File: src/rtl/moving_average_param.sv
// Sliding-window moving average over a runtime-selectable power-of-two window.
// Strobe-edge sample input, round-half-up output, fill status and sticky overrun.
module moving_average_param #(
  parameter int unsigned DATA_W     = 10,
  parameter int unsigned LOG2_MAX_N = 3
) (
  input  logic              clk,
  input  logic              rst_n,
  input  logic              ena,
  input  logic              strobe_in,
  input  logic [DATA_W-1:0] data_in,
  input  logic [2:0]        win_log2,
  output logic [DATA_W-1:0] data_out,
  output logic              strobe_out,
  output logic              window_full,
  output logic              overrun
);

  localparam int unsigned MAX_N = 1 << LOG2_MAX_N;
  localparam int unsigned SUM_W = DATA_W + LOG2_MAX_N;

  typedef enum logic [1:0] {S_IDLE, S_CAPTURE, S_UPDATE} state_t;

  state_t                  r_state, w_state_next;
  logic [DATA_W-1:0]       r_buf [MAX_N];
  logic [LOG2_MAX_N-1:0]   r_wr_ptr;
  logic [SUM_W-1:0]        r_sum;
  logic [LOG2_MAX_N:0]     r_fill;
  logic [2:0]              r_k_act;
  logic [DATA_W-1:0]       r_in;
  logic                    r_strobe_d;
  logic [DATA_W-1:0]       r_data_out;
  logic                    r_strobe_out;
  logic                    r_window_full;
  logic                    r_overrun;

  logic [2:0]              w_k_req;
  logic                    w_event;
  logic                    w_flush;
  logic [LOG2_MAX_N:0]     w_span;
  logic [LOG2_MAX_N-1:0]   w_rd_ptr;
  logic [DATA_W-1:0]       w_oldest;
  logic [SUM_W-1:0]        w_sum_next;
  logic [LOG2_MAX_N:0]     w_fill_inc;
  logic [SUM_W-1:0]        w_round;
  logic [SUM_W-1:0]        w_rounded;
  logic [DATA_W-1:0]       w_avg;

  assign w_k_req  = (win_log2 > 3'(LOG2_MAX_N)) ? 3'(LOG2_MAX_N) : win_log2;
  assign w_event  = ena & strobe_in & ~r_strobe_d;
  assign w_flush  = (r_state == S_IDLE) && (w_k_req != r_k_act);

  // Window of MAX_N wraps the span to 0, so the oldest slot is the one about to be overwritten.
  assign w_span     = {{LOG2_MAX_N{1'b0}}, 1'b1} << r_k_act;
  assign w_rd_ptr   = r_wr_ptr - w_span[LOG2_MAX_N-1:0];
  assign w_oldest   = r_buf[w_rd_ptr];
  assign w_sum_next = r_sum + SUM_W'(r_in) - SUM_W'(w_oldest);
  assign w_fill_inc = (r_fill == w_span) ? r_fill : r_fill + (LOG2_MAX_N+1)'(1);
  assign w_round    = (r_k_act == 3'd0) ? '0 : SUM_W'(w_span >> 1);
  assign w_rounded  = r_sum + w_round;
  assign w_avg      = DATA_W'(w_rounded >> r_k_act);

  always_ff @(posedge clk or negedge rst_n) begin
    if (!rst_n) r_state <= S_IDLE;
    else        r_state <= w_state_next;
  end

  always_comb begin
    w_state_next = r_state;
    case (r_state)
      S_IDLE:    if (w_event) w_state_next = S_CAPTURE;
      S_CAPTURE: w_state_next = S_UPDATE;
      S_UPDATE:  w_state_next = S_IDLE;
      default:   w_state_next = S_IDLE;
    endcase
  end

  always_ff @(posedge clk or negedge rst_n) begin
    if (!rst_n) begin
      for (int unsigned i = 0; i < MAX_N; i++) r_buf[i] <= '0;
      r_wr_ptr      <= '0;
      r_sum         <= '0;
      r_fill        <= '0;
      r_k_act       <= '0;
      r_in          <= '0;
      r_strobe_d    <= 1'b0;
      r_data_out    <= '0;
      r_strobe_out  <= 1'b0;
      r_window_full <= 1'b0;
      r_overrun     <= 1'b0;
    end else begin
      r_strobe_d   <= strobe_in;
      r_strobe_out <= 1'b0;
      case (r_state)
        S_IDLE: begin
          // Flush and capture may coincide: the captured sample opens the new window.
          if (w_flush) begin
            for (int unsigned i = 0; i < MAX_N; i++) r_buf[i] <= '0;
            r_wr_ptr      <= '0;
            r_sum         <= '0;
            r_fill        <= '0;
            r_window_full <= 1'b0;
            r_overrun     <= 1'b0;
            r_k_act       <= w_k_req;
          end
          if (w_event) r_in <= data_in;
        end
        S_CAPTURE: begin
          r_sum           <= w_sum_next;
          r_buf[r_wr_ptr] <= r_in;
          r_wr_ptr        <= r_wr_ptr + LOG2_MAX_N'(1);
          r_fill          <= w_fill_inc;
          r_window_full   <= (w_fill_inc == w_span);
          if (w_event) r_overrun <= 1'b1;
        end
        S_UPDATE: begin
          r_data_out   <= w_avg;
          r_strobe_out <= 1'b1;
          if (w_event) r_overrun <= 1'b1;
        end
        default: ;
      endcase
    end
  end

  assign data_out    = r_data_out;
  assign strobe_out  = r_strobe_out;
  assign window_full = r_window_full;
  assign overrun     = r_overrun;

endmodule

File: config.mk
export PLATFORM = asap7
export DESIGN_NAME = moving_average_param
export DESIGN_NICKNAME = d
export VERILOG_FILES = /design/src/rtl/moving_average_param.sv
export SDC_FILE = /design/constraint.sdc
export NUM_CORES = 1
export LEC_CHECK = 0
export BUFFER_PORTS_ARGS = -buffer_cell BUFx2_ASAP7_75t_R
export CAP_MARGIN = 20
export CORE_UTILIZATION = 52
export CORNER = TC
export CTS_BUF_LIST = BUFx4_ASAP7_75t_R BUFx8_ASAP7_75t_R BUFx16f_ASAP7_75t_R
export DETAILED_ROUTE_END_ITERATION = 12
export GPL_TIMING_DRIVEN = 1
export HOLD_SLACK_MARGIN = 8.0
export PLACE_DENSITY = 0.71
export SYNTH_ARGS = -nofsm -noshare
export SYNTH_HDL_FRONTEND = slang
export SYNTH_SLANG_ARGS = --single-unit
File: constraint.sdc
# times in ps, capacitances in fF
create_clock -name clk -period 1350 [get_ports clk]
set_clock_uncertainty 10 [all_clocks]
set_input_delay 0 -clock clk [delete_from_list [all_inputs] [get_ports clk]]
set_output_delay 0 -clock clk [all_outputs]
set_load 0.5 [all_outputs]
==> results of run 1 <==
==> routing by layer <==
metal / up-vias / wire length (um) / GRT usage
M7: - / 0 / 0
M6: 0 / 0 / 0
M3: 471 / 1300 / 0.228
M5: 0 / 25 / 0.0161
M4: 26 / 209 / 0.0219
M2: 4675 / 869 / 0.242
M1: 3052 / - / -
==> cell usage after synthesis, drive strengths merged, types with 5 or more instances <==
cell	instances
AO221	7
OA211	24
AND4	6
OR3	107
INV	60
MAJ	7
AOI21	5
OR2	18
DFFASRHQN	128
OAI21	93
XNOR2	26
XOR2	9
AO32	13
OAI22	5
AND2	46
NAND2	30
OA21	23
AO21	43
AND3	18
FA	14
NOR2	28
BUF	60
AOI211	21
==> layout make-up <==
class / count / area (um^2)
Multi-Input combinational cell: 549 / 60.0
Tap cell: 110 / 3.21
Fill cell: 1168 / 85.1
Clock buffer: 19 / 5.44
Clock inverter: 13 / 1.52
Tie cell: 128 / 5.60
Inverter: 60 / 2.64
Sequential cell: 128 / 48.5
Timing Repair Buffer: 137 / 10.2
==> placed cells by master, fill, tap and decap left out, drive strengths merged, types with 5 or more instances in the layout <==
master,n
OA21,23
XOR2,9
OAI22,5
AND4,6
INV,72
AOI21,5
TIEHI,128
DFFASRHQN,128
AND2,46
FA,14
AO221,7
NOR2,28
XNOR2,26
AO32,13
AO21,43
BUF,156
OAI21,93
MAJ,7
OA211,24
NAND2,30
OR2,18
AOI211,21
AND3,18
OR3,107
==> timing repair <==
action                                 CTS  global route
setup endpoints to repair                0             0
hold buffers                           105             1
endpoints found under the hold margin  168             7
==> metrics by stage <==
step                power, mW  std cells  hold WS (ps)  setup WS (ps)  area (um^2)
finish                  0.464       1144          16.8            476          137
floorplan               0.291        925         -31.2            610          123
global placement        0.306       1006         -3.01            490          122
detailed placement      0.307       1006         -2.77            480          122
global route            0.479       1144          15.5            442          137
CTS                     0.465       1143          9.90            476          137
==> critical path: cells and delay by family, from the launching register on <==
family	cells	cell delay, ps
compound gates	6	183
xor+xnor	1	30
fa+ha+maj	7	283
buf+inv	4	152
flops	1	123
simple gates	2	61
==> registers in the layout, summed over array words and instances (netlist names), 2 cells and up <==
signal	cells
r_buf	80
r_sum	13
data_out	10
r_in	10
r_fill	4
r_wr_ptr	3
r_k_act	2
r_state	2
==> how the worst max path moves through the flow <==
stage           startpoint         to  slack, ps
3_3_place_gp    r_k_act[0]  r_sum[11]        490
5_1_grt         r_k_act[0]  r_sum[11]        442
3_5_place_dp    r_k_act[0]  r_sum[11]        480
4_1_cts         r_k_act[0]  r_sum[11]        476
6_report        r_k_act[0]  r_sum[11]        476
2_1_floorplan  r_wr_ptr[1]  r_sum[11]        610
==> cell families after synthesis <==
kind of cell,after synthesis
DFF,128
AOI/OAI and AO/OA,236
xor gates and xnor gates,35
and+or+nand+nor,257
other,1
buffers and inverters,120
adders and majority gates,21
==> power by group <==
group	leakage [nW]	switching, mW	internal [mW]
clock network	10.2	0.0593	0.0921
logic	70.5	0.0918	0.111
registers	19.0	0.0235	0.0870
==> summary.md, run 1 <==
| Metric | Value |
|---|---|
| Vias per cell | `7.19` |
| Min Tclk post-route | `874 ps` |
| Final Slew Violations | `0` |
| Ys Warns | `1` |
| CP Data Required Time | `1424 ps` |
| RSZ-0062 raised after global routing | `no` |
| Area share of fa/ha/maj cells after synthesis | `0.0322` |
| MaxCap Viol Count | `0` |
| DR DRC count | `0` |
| Initial Utilization | `0.528` |
| Largest net degree at the start of global routing | `approximately 130` |
| Worst reg2reg startpoint | `r_k_act[0]` |
| Die Y | `17.0 um` |
| Layout cell share with drive strength beyond 1 | `0.311` |
| Register area share after synthesis | `0.414` |
| Compound-Gate Fraction of Synth Area | `0.236` |
| DP Wirelength | `around 1.6 mm` |
| CP startpoint kind | `flip-flop` |
| Hold WC Path Type | `in -> reg` |
| Simple-Gate Fraction of Synth Area | `0.196` |
| CTS tree | `done` |
| CTS HTree Levels | `4` |
| Status | `complete, no violations` |
| Syn_area_per_cell | `0.147 um^2` |
| Synthesized instance count | `approximately 800` |
| Ys async rst share | `1.00` |
| VDD IR-drop max | `1480 uV` |
| Clock latency on the worst-skew pair | `~110 ps` |
| Max Freq | `1.14 GHz` |
| GP Congestion | `about 0.58` |
| Min-Delay Path Depth | `8` |
| Clock-pin slew on the worst setup and hold paths | `between 10 and 15 ps` |
| FP Rows | `55` |
| Post-CTS setup repair buffer count | `0` |
| Vias | `just over 8000` |
| Root buffer cell | `BUFx4` |
| TNS Setup | `0 ps` |
| Core area | `222 um^2` |
| Antenna diodes | `0` |
| Hold wc startpoint | `win_log2[2]` |
| Routed len/inst | `between 2 and 2.5 um` |
| Power Density | `3390 nW/um^2` |
| Drt first-iter violations | `roughly 240` |
| Largest fanout on the critical path | `40` |
| Mapped cell area | `between 100 and 150 um^2` |
| Actual slew at the worst max-slew pin | `299 ps` |
| Die width | `~17 um` |
| Distinct cells, synth | `39` |
| CTS max path bufs | `2` |
| Hold Path Sink | `r_k_act[1]` |
| CTS buffer count | `17` |
| Vias in the first global route | `7500` |
| Nets | `1052` |
| I/O pin count | `30` |
| Port Buf Inserts | `29` |
| Static Leak | `99.6 nW` |
| Top-area cell type share of the netlist area | `0.414` |
| FF-to-FF setup slack | `476 ps` |
| Largest family of logic cells by synthesized area | `compound AO/OA/AOI/OAI gates` |
| Reg2reg path depth | `20` |
| First-pass GRT wire length | `3.84 mm` |
| Routed WL | `between 2 and 2.5 mm` |
| Flops & latches, synth | `between 100 and 150` |
| Slew HR | `0.0659` |
| Router iterations before antenna repair | `4` |
| R2r endpoint | `r_sum[11]` |
| Routed Antenna Nets | `0` |
| Slowest-stage cell, CP | `DFFASRHQNx1` |
| CP Capture Type | `flip-flop` |
| Clock tree sinks | `128` |
| Post-synth top area cell | `DFFASRHQNx1` |
| Grt ovf | `0` |
| Main area contributors after synthesis | `DFFASRHQNx1, OAI21x1, OR3x1, AND2x2, XNOR2x2` |
| Synthesized-area fraction occupied by xor and xnor cells | `0.0482` |
| CP cell instances | `INVx2 -> NAND2x2 -> FAx1 -> BUFx3 -> OA211x2 -> INVx1 -> OA21x2 -> AO21x1 -> FAx1 -> FAx1 -> INVx1 -> FAx1 -> MAJx2 -> MAJx2 -> AO221x1 -> MAJx2 -> OA21x2 -> XNOR2x2 -> AND3x1 -> AO21x1` |
| CP Class | `reg -> reg` |
| CP Data Arrival Time | `948 ps` |
| Endpoints failing setup | `0` |
| Area growth syn-to-layout | `17.0%` |
| Hold Violations, Final | `0` |
| Total track usage | `0.105` |
| Period utilisation layout | `0.647` |
| Post-Route Utilization | `0.617` |
| Die ar. | `289 um^2` |
| Slowest stage delay, CP | `between 100 and 150 ps` |
| Predominant post-synthesis flop cell | `DFFASRHQNx1` |
| CP most frequent cell | `FAx1` |
Power figures use the tool's default switching activity.
==> run 2: changes to the inputs <==
--- a/config.mk
+++ b/config.mk
@@ -5,6 +5,7 @@
 export SDC_FILE = /design/constraint.sdc
 export NUM_CORES = 1
 export LEC_CHECK = 0
+export ABC_AREA = 1
 export BUFFER_PORTS_ARGS = -buffer_cell BUFx2_ASAP7_75t_R
 export CAP_MARGIN = 20
 export CORE_UTILIZATION = 52
@@ -13,7 +14,7 @@
 export DETAILED_ROUTE_END_ITERATION = 12
 export GPL_TIMING_DRIVEN = 1
 export HOLD_SLACK_MARGIN = 8.0
-export PLACE_DENSITY = 0.71
+export PLACE_DENSITY = 0.74
 export SYNTH_ARGS = -nofsm -noshare
 export SYNTH_HDL_FRONTEND = slang
 export SYNTH_SLANG_ARGS = --single-unit
==> constraint.sdc (replaced) <==
# times in ps, capacitances in fF
create_clock -name clk -period 775 [get_ports clk]
set_clock_uncertainty 10 [all_clocks]
set_input_delay 0 -clock clk [delete_from_list [all_inputs] [get_ports clk]]
set_output_delay 0 -clock clk [all_outputs]
set_load 0.5 [all_outputs]
==> run 2 against run 1 <==
  * First-iteration DRC count shrank 34%
  * Clock power rose by 75%
  * Sequential share of layout area grew 0.26 points
  * Routed wire length rose by 2.4%
  * Count of clock-buffer cells in the layout stayed put
  * Via count hardly changed
  * Worst hold slack worse by 3.3 ps
  * Sequential power rose by 74%
  * Synthesized area shrank 3.9%
  * Largest power group unchanged
==> summary.md, run 2 <==
| Metric | Value |
|---|---|
| # fillers | `1038 (-11%)` |
| Compound-Gate Fraction of Synth Area | `0.285 (+0.0489)` |
| CP Data Arrival Time | `808 ps (-140 ps)` |
| Port Buf Inserts | `29 (unchanged)` |
| Mapped cell area | `113 um^2 (-3.9%)` |
| Number of flip-flops under the largest register name | `80 (unchanged)` |
| CTS HTree Levels | `4 (unchanged)` |
| CP Data Required Time | `846 ps (-578 ps)` |
| Die Y | `16.7 um (-1.7%)` |
| CTS max path bufs | `2 (unchanged)` |
| Reg2reg path depth | `19 (-5.0%)` |
| GP Congestion | `0.574 (-1.8%)` |
| Slowest-stage cell, CP | `DFFASRHQNx1` |
| Place WS | `16.1 ps (-464 ps)` |
| Internal Power | `704 uW (+140%)` |
| Clock tree sinks | `128 (unchanged)` |
| DR WL M3 | `1.24 mm (-4.9%)` |
| Synth top cells by count | `INVx1, DFFASRHQNx1, AO22x1` |
| Clock-pin slew on the worst setup and hold paths | `15 ps (about the same)` |
| Total track usage | `0.111 (+0.00669)` |
| Initial Utilization | `0.526 (-0.00146)` |
| I/O pin count | `30 (unchanged)` |
| Router iterations before antenna repair | `4 (unchanged)` |
| RSZ-0062 raised after global routing | `no` |
| Post-Route Utilization | `0.635 (+0.0184)` |
| Largest registers | `r_buf x80, r_sum x13` |
| Synthesized-area fraction occupied by xor and xnor cells | `0.0514 (+0.00323)` |
| Antenna diodes | `0 (unchanged)` |
| Die width | `16.7 um (-1.7%)` |
| Seq pwr share | `0.150 (-0.088)` |
| Nets | `1084 (+3.0%)` |
| Clk network pwr share | `0.206 (-0.120)` |
| FP Rows | `54 (-1.8%)` |
| Non-Filler Cell Area, Final | `136 um^2 (-0.72%)` |
| Main area contributors after synthesis | `DFFASRHQNx1, AO22x1, OA21x2, AO21x1, INVx1` |
| DP Area | `121 um^2 (-1.0%)` |
| Predominant post-synthesis flop cell | `DFFASRHQNx1` |
| Largest fanout on the critical path | `20 (-50%)` |
| Core area | `214 um^2 (-3.6%)` |
| Ys async rst share | `1.00 (unchanged)` |
| Register area share after synthesis | `0.431 (+0.0166)` |
| Hold Violations, Final | `0 (unchanged)` |
| Logic gate share of total power | `0.644 (+0.208)` |
| Hold_ws | `13.5 ps (-3.32 ps)` |
| Slowest stage delay, CP | `92 ps (-31 ps)` |
| Endpoints failing setup | `0 (unchanged)` |
| TNS Setup | `0 ps (unchanged)` |
| Largest family of logic cells by synthesized area | `compound AO/OA/AOI/OAI gates` |
| Period utilisation layout | `0.950 (+0.303)` |
| Routed len/inst | `2.10 um (-0.25%)` |
| Final Slew Violations | `0 (unchanged)` |
| Grt ovf | `0 (unchanged)` |
| CP Class | `reg -> reg` |
| CTS buffer count | `17 (unchanged)` |
| Post-synth top area cell | `DFFASRHQNx1` |
| DP Wirelength | `1.60 mm (+2.2%)` |
| Syn_area_per_cell | `0.141 um^2 (-3.9%)` |
| Static Leak | `93.0 nW (-6.7%)` |
| Power Total | `1.29 mW (+180%)` |
| Reg with most FFs | `r_buf` |
| Switching share of power | `0.453 (+0.0767)` |
| VDD IR-drop max | `5570 uV (+280%)` |
| CP most frequent cell | `AO21x1` |
| Min Tclk post-route | `736 ps (-137 ps)` |
| Vias | `8227 (+0.036%)` |
| Total net switching power | `582 uW (+230%)` |
| Vias per cell | `7.01 (-2.5%)` |
| DR DRC count | `0 (unchanged)` |
| Final non-filler cell total | `1174 (+2.6%)` |
| CTS tree | `done` |
| Setup WS post-layout | `38.5 ps (-438 ps)` |
| Synthesized instance count | `798 (unchanged)` |
| WL M2 | `887 um (+2.1%)` |
| Die ar. | `280 um^2 (-3.4%)` |
| Distinct cells, synth | `37 (-5.1%)` |
| Vias in the first global route | `7734 (+3.1%)` |
| Simple-Gate Fraction of Synth Area | `0.121 (-0.0742)` |
| Flops & latches, synth | `128 (unchanged)` |
| Layout cell share with drive strength beyond 1 | `0.297 (-0.0140)` |
| MaxCap Viol Count | `0 (unchanged)` |
| Most common cell in the synthesized netlist | `INVx1` |
| Wire length on M4 | `278 um (+33%)` |
| Slew HR | `0.00910 (-0.0568)` |
| Most common cell after layout, fill and taps aside | `INVx1` |
| Placed cells | `1034 (+2.8%)` |
| Status | `complete, no violations` |
| CP Capture Type | `flip-flop` |
| Ys Warns | `1 (unchanged)` |
| Min-Delay Path Depth | `9 (+1)` |
| Actual slew at the worst max-slew pin | `317 ps (+18.2 ps)` |
| Routed WL | `2.47 mm (+2.4%)` |
| Routed Antenna Nets | `0 (unchanged)` |
| Area share of fa/ha/maj cells after synthesis | `0.0254 (-0.00686)` |
| Power Density | `9450 nW/um^2 (+180%)` |
| CP cell instances | `NAND2x2 -> NOR2x2 -> INVx1 -> FAx1 -> BUFx3 -> AO21x1 -> AO21x1 -> AO21x1 -> AND2x2 -> FAx1 -> FAx1 -> INVx1 -> FAx1 -> NAND2x1 -> AO21x1 -> OAI21x1 -> AO21x1 -> XNOR2x2 -> OAI21x1` |
| Top-area cell type share of the netlist area | `0.431 (+0.0166)` |
| Drt first-iter violations | `160 (-34%)` |
| Clock latency on the worst-skew pair | `108 ps (about the same)` |
| Post-CTS setup repair buffer count | `0 (unchanged)` |
| Area growth syn-to-layout | `20.8%` |
| Hold WC Path Type | `in -> reg` |
| CP startpoint kind | `flip-flop` |
| Largest net degree at the start of global routing | `128 (-0.78%)` |
| First-pass GRT wire length | `3.98 mm (+3.6%)` |
| Root buffer cell | `BUFx4` |
| Most frequent cells in the layout | `INVx1, BUFx2, DFFASRHQNx1, TIEHIx1, AO22x1` |
| Max Freq | `1.36 GHz (+19%)` |
## run 2: changes by cell type after synthesis, sizes merged, moves of 22 or more
cell / delta
OR3: -106
INV: +88
AO22: +82
OAI21: -66
NOR2: +45
OA21: +40
AO21: +29
AND2: -27
BUF: -26
OA211: -24
XOR2: +22
## run 2: path summary, 6_finish.rpt
kind	from	endpoint	slack (ps)
worst max-delay path	r_k_act[0]	r_sum[9]	39
worst min-delay path	win_log2[1]	r_k_act[1]	13
worst max register to register	r_k_act[0]	r_sum[9]	39
worst min register to register	data_out[4]	data_out[4]	49
max in group asynchronous	rst_n	r_buf[10]	555
min in group asynchronous	rst_n	strobe_out	32
## run 2: cells by family (layout without fill, tap and decap cells)
logic type	after synthesis	count (layout)
AOI/OAI and AO/OA	288	288
buffers and inverters	182	323
and+or+nand+nor	149	149
DFF	128	128
xor gates and xnor gates	36	36
adders and majority gates	14	14
other	1	128
## run 2: critical path: cells and delay by family, from the launching register on
family / cells / cell delay (ps)
adders and majority gates: 4 / 198
xor gates and xnor gates: 1 / 35
AOI/OAI and AO/OA: 7 / 164
buffers and inverters: 3 / 92
DFF: 1 / 92
and+or+nand+nor: 4 / 112
## run 2: final cells by class
type | count | area (um^2) | area share
multi-input combinational | 487 | 54.4 | 0.400
sequential | 128 | 48.5 | 0.357
timing repair buffer | 143 | 10.6 | 0.0778
inverter | 148 | 6.65 | 0.0489
tie | 128 | 5.60 | 0.0411
clock buffer | 19 | 5.51 | 0.0405
tap | 108 | 3.15 | 0.0231
clock inverter | 13 | 1.69 | 0.0124
## run 2: per-layer routing
layer,global-route usage,share of wire
M5,0.0255,0.024
M2,0.264,0.36
M7,0,0
M6,0,0
M3,0.227,0.50
M4,0.0272,0.11
## run 2: power groups by stage
stage               clock (mW)  sequential (mW)  combinational (mW)
finish                   0.265            0.193               0.829
global route             0.274            0.195               0.868
CTS                      0.267            0.193               0.824
detailed placement           0            0.195               0.808
global placement             0            0.195               0.803
floorplan                    0            0.185               0.748
## run 2: repair_timing
item | 4_1_cts | 5_1_grt
hold buffers | 108 | 0
endpoints found under the hold margin | 146 | 0
resized for setup | 0 | 1
endpoints found under the setup margin | 0 | 2
==> run 3: changes to the inputs <==
==> constraint.sdc (replaced) <==
# times in ps, capacitances in fF
create_clock -name clk -period 775 [get_ports clk]
set_clock_uncertainty 10 [all_clocks]
set_input_delay 38.75 -clock clk [delete_from_list [all_inputs] [get_ports clk]]
set_output_delay 38.75 -clock clk [all_outputs]
set_load 0.5 [all_outputs]
==> run 3 against run 2 <==
  * Count of clock-buffer cells in the layout unchanged
  * Flip-flop and latch count unchanged
  * Clock power about the same
  * Sequential share of layout area rose by 0.86 points
==> summary.md, run 3 (synthesis results as in run 2) <==
| Metric | Value |
|---|---|
| Status | `complete, no violations` |
| DP Wirelength | `1.60 mm (unchanged)` |
| Max Freq | `1.36 GHz (+0.38%)` |
| Power Density | `9660 nW/um^2 (+2.1%)` |
| Largest net degree at the start of global routing | `128 (unchanged)` |
| Power Total | `1.28 mW (-0.27%)` |
| Largest registers | `r_buf x80, r_sum x13` |
| Core area | `214 um^2 (unchanged)` |
| Initial Utilization | `0.526 (unchanged)` |
| Period utilisation layout | `0.947 (-0.00358)` |
| Antenna diodes | `0 (unchanged)` |
| FF-to-FF setup slack | `41 ps (+3 ps)` |
| Most frequent cells in the layout | `INVx1, DFFASRHQNx1, TIEHIx1` |
| DR DRC count | `0 (unchanged)` |
| CP Data Required Time | `846 ps (about the same)` |
| CTS tree | `done` |
| Largest fanout on the critical path | `20 (unchanged)` |
| Hold Violations, Final | `0 (unchanged)` |
| Hold Path Sink | `r_in[3]` |
| Routed Antenna Nets | `0 (unchanged)` |
| TNS Setup | `0 ps (unchanged)` |
| CP Data Arrival Time | `805 ps (-3 ps)` |
| Setup WS post-layout | `41.3 ps (+2.78 ps)` |
| Post-Route Utilization | `0.620 (-0.0150)` |
| GP Congestion | `0.574 (unchanged)` |
| Slew HR | `0.197 (+0.188)` |
| Router iterations before antenna repair | `4 (unchanged)` |
| Placed cells | `1034 (unchanged)` |
| MaxCap Viol Count | `0 (unchanged)` |
| First-pass GRT wire length | `3.85 mm (-3.1%)` |
| Place WS | `16.1 ps (unchanged)` |
| Vias in the first global route | `7482 (-3.3%)` |
| Drt first-iter violations | `112 (-30%)` |
| Area growth syn-to-layout | `17.9%` |
| Layout cell share with drive strength beyond 1 | `0.267 (-0.0303)` |
| Number of flip-flops under the largest register name | `80 (unchanged)` |
| Port Buf Inserts | `29 (unchanged)` |
| Nets | `1040 (-4.1%)` |
| Root buffer cell | `BUFx4` |
| Routed len/inst | `2.13 um (+1.2%)` |
| CP Capture Type | `flip-flop` |
| Worst reg2reg startpoint | `r_k_act[0]` |
| CP Class | `reg -> reg` |
| Final Slew Violations | `0 (unchanged)` |
| Die Y | `16.7 um (unchanged)` |
| Grt ovf | `0 (unchanged)` |
| Final non-filler cell total | `1130 (-3.7%)` |
| Min-Delay Path Depth | `6 (-3)` |
| Clock latency on the worst-skew pair | `107 ps (about the same)` |
| Clock tree sinks | `128 (unchanged)` |
| Actual slew at the worst max-slew pin | `257 ps (-60.1 ps)` |
| CTS buffer count | `17 (unchanged)` |
| CTS HTree Levels | `4 (unchanged)` |
| Clock-pin slew on the worst setup and hold paths | `14 ps (about the same)` |
| CP startpoint kind | `flip-flop` |
| Vias | `8085 (-1.7%)` |
| CTS max path bufs | `2 (unchanged)` |
| Static Leak | `89.8 nW (-3.4%)` |
| Die width | `16.7 um (unchanged)` |
| Hold WC Path Type | `in -> reg` |
| Most common cell after layout, fill and taps aside | `INVx1` |
| Endpoints failing setup | `0 (unchanged)` |
| Min Tclk post-route | `734 ps (-2.78 ps)` |
| VDD IR-drop max | `5550 uV (-0.36%)` |
| Hold wc startpoint | `data_in[3]` |
| Reg2reg path depth | `19 (unchanged)` |
| FP Rows | `54 (unchanged)` |
| RSZ-0062 raised after global routing | `no` |
| Reg with most FFs | `r_buf` |
| Total track usage | `0.108 (-0.00349)` |
| Die ar. | `280 um^2 (unchanged)` |
| R2r endpoint | `r_sum[9]` |
| Vias per cell | `7.15 (+2.1%)` |
| Routed WL | `2.40 mm (-2.6%)` |
| I/O pin count | `30 (unchanged)` |
-- run 3: how the worst max path moves through the flow --
stage,start,endpoint,slack [ps],cells past startpoint
after floorplan,r_k_act[0],r_sum[9],69,21
after global placement,r_k_act[0],r_sum[9],39,19
after detailed placement,r_k_act[0],r_sum[9],16,19
after CTS,r_k_act[0],r_sum[9],11,19
after global routing,r_k_act[0],r_sum[9],11,19
final,r_k_act[0],r_sum[9],41,19
-- run 3: final cells by class --
cell class / instances / area [um^2]
Fill cell: 1056 / 81.3
Multi-Input combinational cell: 487 / 54.4
Sequential cell: 128 / 48.5
Timing Repair Buffer: 99 / 7.38
Inverter: 148 / 6.65
Tie cell: 128 / 5.60
Clock buffer: 19 / 5.51
Tap cell: 108 / 3.15
Clock inverter: 13 / 1.69
-- run 3: per-stage QoR --
stage / cell area, um^2 / hold slack [ps]
final: 133 / 11.5
after global placement: 121 / 19.9
after floorplan: 118 / 7.59
after detailed placement: 121 / 20.0
after global routing: 133 / 8.60
after CTS: 133 / 8.45
-- run 3: critical path: stages, from the launching register on --
cell,delay (ps)
DFFASRHQNx1,91
NAND2x2,46
NOR2x2,27
INVx1,19
FAx1,56
BUFx3,48
AO21x1,30
AO21x1,22
AO21x1,21
AND2x2,22
FAx1,69
FAx1,38
INVx1,26
FAx1,36
NAND2x1,17
AO21x1,31
OAI21x1,24
AO21x1,23
XNOR2x2,35
OAI21x1,11
-- run 3: repair_timing --
action | 4_1_cts | 5_1_grt
hold buffers | 64 | 0
setup endpoints to repair | 0 | 2
hold endpoints to repair | 143 | 0
setup buffers | 0 | 0
gates resized for setup | 0 | 1
-- run 3: per-layer routing --
layer	GRT usage	vias up	routed length, um
M6	0	0	0
M7	0	-	0
M2	0.261	4576	890
M1	-	2910	-
M3	0.217	539	1200
M4	0.0255	60	255
M5	0.0252	0	57
-- run 3: power breakdown --
part	internal [mW]	switching (mW)	total, mW
clock network	0.162	0.103	0.265
logic	0.377	0.448	0.825
registers	0.162	0.0305	0.193
